`src/rtl/fsm_seq_pkg.sv`:
```
// rtl/fsm_seq_pkg.sv - shared constants and one-hot helpers for the stage sequencer
package fsm_seq_pkg;
  localparam int MAX_STATES = 16;
  localparam int MIN_STATES = 2;
  localparam int MAX_IDX_W  = 4;

  function automatic logic [MAX_IDX_W-1:0] onehot_to_idx(input logic [MAX_STATES-1:0] v);
    logic [MAX_IDX_W-1:0] idx;
    idx = '0;
    for (int i = 0; i < MAX_STATES; i++) begin
      if (v[i]) idx = idx | MAX_IDX_W'(i);
    end
    return idx;
  endfunction

  function automatic logic is_onehot0(input logic [MAX_STATES-1:0] v);
    return (v & (v - MAX_STATES'(1))) == '0;
  endfunction
endpackage

```
`src/rtl/fsm_seq_dwell_counter.sv`:
```
// rtl/fsm_seq_dwell_counter.sv - per-stage dwell counter: load, decrement, otherwise hold
module fsm_seq_dwell_counter #(
  parameter int DWELL_W = 4
) (
  input  logic               clock,
  input  logic               resetN,
  input  logic               load,
  input  logic               dec,
  input  logic [DWELL_W-1:0] load_val,
  output logic [DWELL_W-1:0] cnt,
  output logic               zero
);
  always_ff @(posedge clock or negedge resetN) begin
    if (!resetN) begin
      cnt <= '0;
    end else if (load) begin
      cnt <= load_val;
    end else if (dec && (cnt != '0)) begin
      cnt <= cnt - DWELL_W'(1);
    end
  end

  assign zero = (cnt == '0);
endmodule

```
`src/rtl/fsm_stage_sequencer.sv`:
```
// rtl/fsm_stage_sequencer.sv - one-hot stage sequencer with per-stage dwell, hold/abort,
// optional wrap, and recovery from multi-hot state encodings.
module fsm_stage_sequencer
  import fsm_seq_pkg::*;
#(
  parameter int NUM_STATES = 3,
  parameter int DWELL_W    = 4,
  parameter int WRAP       = 0,
  parameter int IDX_W      = $clog2(NUM_STATES)
) (
  input  logic                          clock,
  input  logic                          resetN,
  input  logic                          start,
  input  logic                          hold,
  input  logic                          abort,
  input  logic [NUM_STATES*DWELL_W-1:0] dwell,
  output logic [NUM_STATES-1:0]         stage_onehot,
  output logic [IDX_W-1:0]              stage_idx,
  output logic                          busy,
  output logic                          stage_enter,
  output logic                          done,
  output logic                          illegal
);
  if (NUM_STATES < MIN_STATES || NUM_STATES > MAX_STATES) begin : g_bad_num_states
    $error("fsm_stage_sequencer: NUM_STATES out of range");
  end

  logic [NUM_STATES-1:0] st, st_nxt;
  logic [DWELL_W-1:0]    dwell_arr [NUM_STATES];
  logic [DWELL_W-1:0]    cnt, load_val;
  logic                  cnt_zero, load, dec;
  logic                  legal;
  logic [NUM_STATES-1:0] st_vis;
  logic [MAX_IDX_W-1:0]  idx_full;
  logic                  unused_idx_bits;
  logic [IDX_W-1:0]      next_idx;
  logic                  enter_nxt, done_nxt, illegal_nxt;

  for (genvar i = 0; i < NUM_STATES; i++) begin : g_dwell
    assign dwell_arr[i] = dwell[i*DWELL_W +: DWELL_W];
  end

  // Multi-hot encodings are masked so downstream never sees two strobes at once.
  assign legal           = is_onehot0(MAX_STATES'(st));
  assign st_vis          = legal ? st : '0;
  assign idx_full        = onehot_to_idx(MAX_STATES'(st_vis));
  assign unused_idx_bits = ^idx_full;
  assign stage_idx       = idx_full[IDX_W-1:0];
  assign stage_onehot    = st_vis;
  assign busy            = |st_vis;
  assign next_idx        = stage_idx + IDX_W'(1);

  fsm_seq_dwell_counter #(.DWELL_W(DWELL_W)) u_cnt (
    .clock    (clock),
    .resetN   (resetN),
    .load     (load),
    .dec      (dec),
    .load_val (load_val),
    .cnt      (cnt),
    .zero     (cnt_zero)
  );

  always_comb begin
    st_nxt      = st;
    load        = 1'b0;
    dec         = 1'b0;
    load_val    = dwell_arr[0];
    enter_nxt   = 1'b0;
    done_nxt    = 1'b0;
    illegal_nxt = 1'b0;
    if (abort) begin
      st_nxt = '0;
    end else if (!legal) begin
      st_nxt      = '0;
      illegal_nxt = 1'b1;
    end else if (hold) begin
      st_nxt = st;
    end else if (st == '0) begin
      if (start) begin
        st_nxt    = NUM_STATES'(1);
        load      = 1'b1;
        enter_nxt = 1'b1;
      end
    end else if (!cnt_zero) begin
      dec = 1'b1;
    end else if (st[NUM_STATES-1]) begin
      done_nxt = 1'b1;
      if (WRAP != 0) begin
        st_nxt    = NUM_STATES'(1);
        load      = 1'b1;
        enter_nxt = 1'b1;
      end else begin
        st_nxt = '0;
      end
    end else begin
      st_nxt    = {st[NUM_STATES-2:0], 1'b0};
      load      = 1'b1;
      load_val  = dwell_arr[next_idx];
      enter_nxt = 1'b1;
    end
  end

  always_ff @(posedge clock or negedge resetN) begin
    if (!resetN) begin
      st          <= '0;
      stage_enter <= 1'b0;
      done        <= 1'b0;
      illegal     <= 1'b0;
    end else begin
      st          <= st_nxt;
      stage_enter <= enter_nxt;
      done        <= done_nxt;
      illegal     <= illegal_nxt;
    end
  end
endmodule

```
`config.mk`:
```
export PLATFORM = asap7
export DESIGN_NAME = fsm_stage_sequencer
export DESIGN_NICKNAME = d
export VERILOG_FILES = /design/src/rtl/fsm_seq_pkg.sv /design/src/rtl/fsm_seq_dwell_counter.sv /design/src/rtl/fsm_stage_sequencer.sv
export SDC_FILE = /design/constraint.sdc
export NUM_CORES = 1
export LEC_CHECK = 0
export BUFFER_PORTS_ARGS = -buffer_cell BUFx2_ASAP7_75t_R
export CAP_MARGIN = 25
export CORE_ASPECT_RATIO = 1.5
export CORE_MARGIN = 1.2
export CORE_UTILIZATION = 48
export CORNER = TC
export DETAILED_ROUTE_END_ITERATION = 7
export PLACE_DENSITY = 0.77
export SYNTH_ARGS = -nofsm -noshare
export SYNTH_HDL_FRONTEND = slang
export SYNTH_HIERARCHICAL = 1
export SYNTH_MINIMUM_KEEP_SIZE = 0
export SYNTH_SLANG_ARGS = --single-unit
```
`constraint.sdc`:
```
# times in ps, capacitances in fF
create_clock -name clock -period 270 [get_ports clock]
set_input_delay 40.5 -clock clock [delete_from_list [all_inputs] [get_ports clock]]
set_output_delay 40.5 -clock clock [all_outputs]
set_load 1 [all_outputs]
```
==> impl_metrics.csv, run 1 <==
group,metric,value,unit
outcome,status,"finished clean",
floorplan,fp.dieW,6.63,um
synthesis,post_synth_fa_ha_maj_area_fraction,0,%
layout,postLayoutCoreUtil,70.0,%
clock_network,cts_sinks,10,
route,firstDrtPassIters,2,
global_route,grt_pass1_vias,1008,
power,p_leak,13.3,nW
placed_design,detailed_place_hpwl,215,um
floorplan,coreArea,24.7,um^2
route,wl_per_cell,1.38,um
placed_design,port_buffers,25,
timing,final-hold-violation-count,0,
placed_design,post-place-cells,175,
layout,final_area,17.3,um^2
timing,finalClockSkew,2.36,ps
global_route,grt_max_degree,11,
synthesis,synth_xor_area_share,2.49,%
synthesis,synth.most_common_cell,"INVx1",
worst_setup_path,cp-startpoint,"st[0]",
placed_design,pre_cts_slack,10.2,ps
timing,fin_crit_sh,96.7,%
synthesis,syn_area_per_cell,0.138,um^2
power,ir_drop,0.00501,V
placed_design,placed_cell_area,16.9,um^2
synthesis,ys_seq_area_share,29.4,%
synthesis,netlist_instances,93,
timing,whs,13.1,ps
floorplan,die_h,8.74,um
layout,stdcell_count,179,
synthesis,synth_top_cell_by_area,"DFFASRHQNx1",
synthesis,synth-main-ff-cell,"DFFASRHQNx1",
clock_network,cts_htree_levels,1,
synthesis,syn_area,12.9,um^2
clock_network,clock_path_buffers,2,
hold_path,hold_path.class,"input port to async pin",
floorplan,initial_core_util,52.1,%
route,avgViaCountPerCell,5.41,
worst_setup_path,path_class,"flip-flop to flip-flop",
timing,maxSlewHeadroom,83.1,%
synthesis,yosys.area_share.simple,20.2,%
global_route,grt_pass1_wl,415,um
worst_setup_path,timing.rr.start,"st[0]",
synthesis,async_flop_share,100,%
timing,rsz0062_at_grt,"false",
layout,diodes,0,
job,drv_cap,0,
floorplan,io_pins,26,
route,dr_total_vias,968,
power,powerDensity,11700,mW/mm^2
route,route.detailed.drc,0,
route,final_antenna_net_count,0,
synthesis,ys_types,32,
clock_network,insertion_delay,39,ps
placed_design,gp_congestion,0.498,
layout,area_growth,34.2,%
route,drt_wl_total,247,um
clock_network,tritoncts,"done",
clock_network,clk_pin_slew_worst_paths,18,ps
synthesis,synth_area_leaders,"DFFASRHQNx1 (29%), OA31x2 (10%), AO31x2 (9.1%)",
synthesis,synth_comb_area_leader,"compound AO/OA/AOI/OAI gates",
clock_network,numCtsBuffers,3,
timing,worst_slack,9.02,ps
global_route,grtUsageTotal,5.55,%
worst_setup_path,critPathMaxFanout,5,
route,drt_iter0_drc,15,
timing,period_needed,261,ps
global_route,grt_overflow_total,0,
synthesis,synth_top_cell_area_share,29.4,%
clock_network,cts_root_buf,"BUFx2",
worst_setup_path,critPathLaunchType,"flip-flop",
layout,drive_above_1_share,60.7,%
worst_setup_path,arrival,294,ps
synthesis,synth_compound_area_share,36.8,%
timing,drv_slew,0,
worst_setup_path,end_kind,"flip-flop",
timing,setup_viol_count_final,0,
synthesis,synthTopCellsByCount,"INVx1 (14), DFFASRHQNx1 (10), AND2x2 (6), OA21x2 (6), OA31x2 (6)",
timing,tightest_slew,54.1,ps
synthesis,yosysWarningCount,33,
floorplan,die_area,57.9,um^2
layout,final_nets,154,
floorplan,fp-row-count,22,
synthesis,synth_seq_cells,10,
worst_setup_path,critPathRequiredTime,303,ps
timing,max_freq,3830,MHz
==> final cells by class <==
type	instances	area [um^2]
clock buffers	3	0.219
fillers	139	7.42
inverters	16	0.744
multi-input cells	59	7.95
flip-flops and latches	10	3.79
well taps	44	1.28
tie cells	10	0.437
repair buffers	37	2.86
==> kinds of logic (layout without fill, tap and decap cells) <==
kind of cell | after synthesis | after routing
AO/OA/AOI/OAI | 31 | 31
XOR/XNOR | 2 | 2
buffers and inverters | 22 | 56
flip-flops | 10 | 10
other | 2 | 10
AND/OR/NAND/NOR | 26 | 26
==> flip-flops by register name (all words and copies together) (netlist names) <==
register	count
st	3
u_cnt/cnt	4
done	1
stage_enter	1
illegal	1
==> per-stage QoR <==
step                      total power [W]  TNS [ps]
after floorplan                  0.000147     -3.76
after detailed placement         0.000177         0
after CTS                        0.000202         0
after global placement           0.000176         0
final                            0.000202         0
after global routing             0.000212         0
==> what timing repair did <==
action	in CTS	in global routing
hold buffers	1	0
endpoints found under the hold margin	10	0
resized for setup	0	1
setup buffers	0	0
endpoints found under the setup margin	0	1
==> placed cells by master (no fill, tap or decap), drive strengths merged, types with 2 or more instances in the layout <==
master / n
BUF: 40
AND3: 6
DFFASRHQN: 10
TIEHI: 10
AND2: 7
AO21: 4
NAND2: 3
INV: 16
NOR2: 2
AO31: 5
OA21: 6
AND4: 4
OA211: 5
OA31: 6
==> power breakdown <==
part,internal (W),total (W),leakage (nW),switching (W)
clock,0.0000114,0.0000248,0.205,0.0000134
sequential,0.0000459,0.0000520,1.52,0.00000614
combinational,0.0000613,0.000125,11.6,0.0000639
==> final timing paths <==
path,to,slack [ps],depth (start not counted)
worst max register to register,u_cnt/cnt[0],9,6
worst max-delay path,u_cnt/cnt[0],9,6
worst min register to register,illegal,84,2
min in group clock,illegal,16,2
max in group asynchronous,st[2],242,2
worst min-delay path,u_cnt/cnt[1],13,2
==> worst max-delay path, stage by stage, from the launching register on <==
cell and delay (ps):
DFFASRHQNx1 75, XOR2x2 45, BUFx3 26, NAND3x2 15
BUFx3 27, OA31x2 25, AO222x2 43
==> routing by layer <==
| layer | track usage [%] | part of all wire [%] | up-vias | wire (um) |
|---|---|---|---|---|
| M7 | 0 | 0 | - | 0 |
| M2 | 9.75 | 33 | 512 | 81 |
| M5 | 3.39 | 6.1 | 0 | 15 |
| M3 | 12.1 | 53 | 43 | 130 |
| M1 | - | - | 401 | - |
| M6 | 0 | 0 | 0 | 0 |
| M4 | 1.63 | 7.7 | 12 | 19 |
No activity file was read; power rests on OpenSTA's default activity.
==> run 2: changes to the inputs <==
- ABC_CLOCK_PERIOD_IN_PS: unset -> 270
- PLACE_DENSITY: 0.77 -> unset
- PLACE_DENSITY_LB_ADDON: unset -> 0.3
==> impl_metrics.csv, run 2 (synthesized netlist as in run 1, its figures left out) <==
group,metric,value,unit
route,firstDrtPassIters,2,
route,dr_wl_m3,126,um
floorplan,die_h,8.74,um
worst_setup_path,slowest_delay,76,ps
timing,finalClockSkew,2.95,ps
route,wl_per_cell,1.36,um
layout,final_nets,154,
timing,max_freq,3790,MHz
worst_setup_path,path_class,"flip-flop to flip-flop",
route,dr_total_vias,1017,
layout,fillerInstances,149,
route,final_antenna_net_count,0,
job,drv_cap,0,
timing,tightest_slew,52.4,ps
clock_network,clock_path_buffers,2,
floorplan,die_area,57.9,um^2
timing,period_needed,264,ps
worst_setup_path,path_buf_inv,2,
clock_network,cts_root_buf,"BUFx2",
route,avgViaCountPerCell,5.65,
layout,area_growth,35.7,%
placed_design,gp_congestion,0.474,
route,route.detailed.drc,0,
timing,setup_viol_count_final,0,
layout,multiInputGateArea,7.95,um^2
timing,rsz0062_at_grt,"false",
layout,top_register,"u_cnt/cnt",
placed_design,pre_cts_slack,10.7,ps
power,ir_drop,0.00629,V
layout,drive_above_1_share,61.8,%
route,drt_wl_total,244,um
worst_setup_path,critPathLaunchType,"flip-flop",
clock_network,insertion_delay,40,ps
layout,largest_reg_flops,4,
worst_setup_path,arrival,297,ps
floorplan,initial_core_util,52.1,%
clock_network,numCtsBuffers,3,
placed_design,detailed_place_hpwl,213,um
clock_network,cts_sinks,10,
timing,worst_slack,6.35,ps
placed_design,port_buffers,25,
route,drt_iter0_drc,25,
floorplan,coreArea,24.7,um^2
layout,largestRegisters,"u_cnt/cnt x4, st x3",
timing,whs,10.4,ps
route,m4_length,21,um
worst_setup_path,crit_chain,"XOR2x2, BUFx3, NAND3x2, BUFx3, OA31x2, AO222x2",
global_route,grtUsageTotal,5.65,%
route,top_layer_used,"M5",
worst_setup_path,cp_slowest_cell,"DFFASRHQNx1",
power,p_leak,13.6,nW
timing,drv_slew,0,
power,powerDensity,12400,mW/mm^2
hold_path,hold_path.class,"input port to async pin",
floorplan,fp-row-count,22,
placed_design,post-place-cells,175,
layout,final_cell_mix,"BUFx2 (29), INVx1 (12), BUFx3 (11)",
layout,diodes,0,
clock_network,tritoncts,"done",
global_route,grt_pass1_wl,428,um
timing,final-hold-violation-count,0,
floorplan,fp.dieW,6.63,um
worst_setup_path,cp-startpoint,"st[0]",
worst_setup_path,end_kind,"flip-flop",
timing,fin_crit_sh,97.6,%
floorplan,io_pins,26,
worst_setup_path,critPathMostFrequentCell,"BUFx3",
worst_setup_path,critPathMaxFanout,5,
route,m2_length,84,um
outcome,status,"finished clean",
layout,layout_commonest_cell,"BUFx2",
worst_setup_path,critPathRequiredTime,304,ps
global_route,grt_overflow_total,0,
layout,seqCellArea,3.79,um^2
worst_setup_path,timing.rr.start,"st[0]",
timing,maxSlewHeadroom,83.6,%
clock_network,clk_pin_slew_worst_paths,21,ps
clock_network,cts_htree_levels,1,
worst_setup_path,critPathTopFamily,"flip-flops",
global_route,grt_pass1_vias,1074,
layout,stdcell_count,180,
global_route,grt_max_degree,11,
-- run 2: cell types whose count changed in the layout (fill, tap and decap cells not counted), sizes merged --
cell / delta
BUF: +1
-- run 2: timing repair --
item,4_1_cts,5_1_grt
setup endpoints to repair,0,2
setup buffers,0,0
gates resized for setup,0,2
hold buffers,1,0
hold endpoints to repair,10,0
-- run 2: metrics by stage --
| step | setup TNS, ps | utilization, % | total power (W) | cell area, um^2 |
|---|---|---|---|---|
| floorplan | -3.76 | - | 0.000147 | 13.4 |
| CTS | 0 | 70.2 | 0.000216 | 17.4 |
| global placement | 0 | 68.4 | 0.000176 | 16.9 |
| global route | 0 | 70.7 | 0.000226 | 17.5 |
| finish | 0 | 70.7 | 0.000217 | 17.5 |
| detailed placement | 0 | 68.4 | 0.000177 | 16.9 |
-- run 2: routing by layer --
| layer | vias up | GRT usage (%) |
|---|---|---|
| M1 | 402 | - |
| M2 | 559 | 10.2 |
| M3 | 43 | 12.2 |
| M4 | 13 | 2.23 |
| M5 | 0 | 2.74 |
| M6 | 0 | 0 |
| M7 | - | 0 |
-- run 2: power breakdown --
part | internal [W] | total, W | switching [W]
clock network | 0.0000237 | 0.0000390 | 0.0000153
logic | 0.0000614 | 0.000126 | 0.0000646
registers | 0.0000458 | 0.0000521 | 0.00000629
-- run 2: worst register-to-register path: stages, from the launching register on --
cell         delay, ps
DFFASRHQNx1         76
XOR2x2              45
BUFx3               26
NAND3x2             16
BUFx3               27
OA31x2              26
AO222x2             43
-- run 2: final cells by class --
| type | instances | share of cell area (%) |
|---|---|---|
| clock buffers | 4 | 2.25 |
| flip-flops and latches | 10 | 21.7 |
| repair buffers | 37 | 16.4 |
| multi-input cells | 59 | 45.5 |
| well taps | 44 | 7.35 |
| inverters | 16 | 4.34 |
| tie cells | 10 | 2.50 |
-- run 2: final timing paths --
kind | slack, ps | to | cells past startpoint
max | 6 | u_cnt/cnt[0] | 6
min | 10 | stage_enter | 2
max reg2reg | 6 | u_cnt/cnt[0] | 6
min reg2reg | 80 | illegal | 2
max in group asynchronous | 243 | u_cnt/cnt[0] | 2
min in group clock | 13 | illegal | 2
==> run 3: changes to the inputs <==
- ABC_CLOCK_PERIOD_IN_PS: 270 -> 230
- SKIP_LAST_GASP: unset -> 1
- clock period: 270 -> 230 ps (I/O delays scaled with it)
==> impl_metrics.csv, run 3 (synthesized netlist as in run 1, its figures left out) <==
group,metric,value,unit
outcome,status,"finished, violations left",
outcome,violations,"setup timing",
layout,multiInputGateArea,8.12,um^2
placed_design,port_buffers,25,
placed_design,detailed_place_hpwl,227,um
power,p_leak,18.6,nW
hold_path,hold_path.class,"input port to async pin",
worst_setup_path,critPathRequiredTime,251,ps
clock_network,cts_root_buf,"BUFx2",
timing,final-hold-violation-count,0,
route,wl_per_cell,1.54,um
clock_network,clk_pin_slew_worst_paths,20,ps
worst_setup_path,critPathLaunchType,"flip-flop",
clock_network,cts_sinks,10,
clock_network,insertion_delay,40,ps
global_route,grt_overflow_total,0,
layout,final_cell_mix,"BUFx2 (25), BUFx3 (25), INVx1 (11)",
floorplan,die_area,57.9,um^2
layout,stdcell_count,199,
power,pwr-share-seq,19.8,%
power,combPwrFrac,65.7,%
global_route,grtUsageTotal,6.40,%
route,m4_length,27,um
worst_setup_path,path_class,"flip-flop to flip-flop",
timing,fin_crit_sh,112,%
clock_network,tritoncts,"done",
layout,top_register,"u_cnt/cnt",
timing,max_freq,3870,MHz
route,drt_wl_total,306,um
floorplan,fp-row-count,22,
route,m2_length,104,um
floorplan,coreArea,24.7,um^2
placed_design,gp_congestion,0.481,
route,route.detailed.drc,0,
power,pwr-share-clk,14.5,%
worst_setup_path,crit_chain,"XOR2x2, OA21x2, AND3x4, INVx1, OA31x2, AO32x1",
layout,fillerInstances,114,
job,drv_cap,0,
global_route,grt_max_degree,11,
timing,maxSlewHeadroom,86.2,%
placed_design,post-place-cells,182,
route,dr_wl_m3,163,um
timing,period_needed,259,ps
global_route,grt_pass1_wl,482,um
power,swShare,37.2,%
route,firstDrtPassIters,3,
timing,rsz0062_at_grt,"true",
timing,setup_tns,-164,ps
worst_setup_path,critPathTopFamily,"compound AO/OA/AOI/OAI gates",
timing,setup_viol_count_final,9,
layout,largestRegisters,"u_cnt/cnt x4, st x3",
floorplan,initial_core_util,52.1,%
route,drt_iter0_drc,38,
clock_network,clock_path_buffers,2,
worst_setup_path,arrival,279,ps
clock_network,numCtsBuffers,3,
layout,diodes,0,
worst_setup_path,critPathMaxFanout,4,
timing,tightest_slew,44.2,ps
placed_design,pre_cts_slack,-29.1,ps
worst_setup_path,end_kind,"flip-flop",
route,avgViaCountPerCell,5.66,
global_route,grt_pass1_vias,1111,
clock_network,cts_htree_levels,1,
layout,seqCellArea,3.79,um^2
timing,worst_slack,-28.6,ps
worst_setup_path,cp_slowest_cell,"DFFASRHQNx1",
layout,area_growth,54.9,%
layout,largest_reg_flops,4,
power,switchingPower,0.000115,W
worst_setup_path,path_buf_inv,1,
route,final_antenna_net_count,0,
power,ir_drop,0.00785,V
route,dr_total_vias,1127,
floorplan,io_pins,26,
timing,drv_slew,0,
floorplan,die_h,8.74,um
power,powerDensity,15500,mW/mm^2
floorplan,fp.dieW,6.63,um
power,p_int,0.000195,W
layout,final_nets,173,
timing,finalClockSkew,3.36,ps
worst_setup_path,slowest_delay,73,ps
timing,whs,5.32,ps
layout,drive_above_1_share,67.7,%
-- run 3: cell count changes in the layout (fill, tap and decap cells not counted), sizes merged --
cell	change
BUF	+19
-- run 3: power groups by stage --
stage          Sequential, W  Clock (W)  Combinational, W
3_5_place_dp       0.0000626          0          0.000167
2_1_floorplan      0.0000649          0          0.000108
3_3_place_gp       0.0000618          0          0.000165
6_report           0.0000615  0.0000449          0.000204
4_1_cts            0.0000616  0.0000452          0.000179
5_1_grt            0.0000625  0.0000478          0.000212
-- run 3: path summary, 6_finish.rpt --
kind / startpoint / endpoint / slack [ps] / depth (start not counted)
setup / recovery: st[1] / u_cnt/cnt[1] / -29 / 6
hold / removal: resetN / st[1] / 5 / 2
setup reg to reg: st[1] / u_cnt/cnt[1] / -29 / 6
hold reg to reg: u_cnt/cnt[3] / u_cnt/cnt[3] / 90 / 3
max in group asynchronous: resetN / stage_enter / 207 / 2
min in group clock: abort / illegal / 7 / 2
-- run 3: layer usage --
metal | up-vias | GRT usage, % | share of wire, %
M3 | 58 | 13.5 | 53
M7 | - | 0 | 0
M1 | 440 | - | -
M4 | 10 | 2.23 | 8.8
M5 | 0 | 2.45 | 3.6
M6 | 0 | 0 | 0
M2 | 619 | 12.9 | 34
-- run 3: layout make-up --
type | count | area share, %
clock buffers | 4 | 1.97
inverters | 16 | 4.09
multi-input cells | 59 | 40.7
flip-flops and latches | 10 | 19.0
well taps | 44 | 6.43
tie cells | 10 | 2.19
repair buffers | 56 | 25.6
-- run 3: what timing repair did --
item / CTS / global route
hold endpoints to repair: 10 / 0
setup buffers: 6 / 7
pin swaps: 5 / 8
setup endpoints to repair: 8 / 12
resized for setup: 10 / 10
hold buffers: 1 / 0
-- run 3: metrics by stage --
step | util (%) | power (W) | area, um^2
after global routing | 80.8 | 0.000323 | 19.9
final | 80.8 | 0.000310 | 19.9
after floorplan | - | 0.000173 | 13.4
after global placement | 71.1 | 0.000227 | 17.6
after detailed placement | 71.1 | 0.000230 | 17.6
after CTS | 76.9 | 0.000286 | 19.0
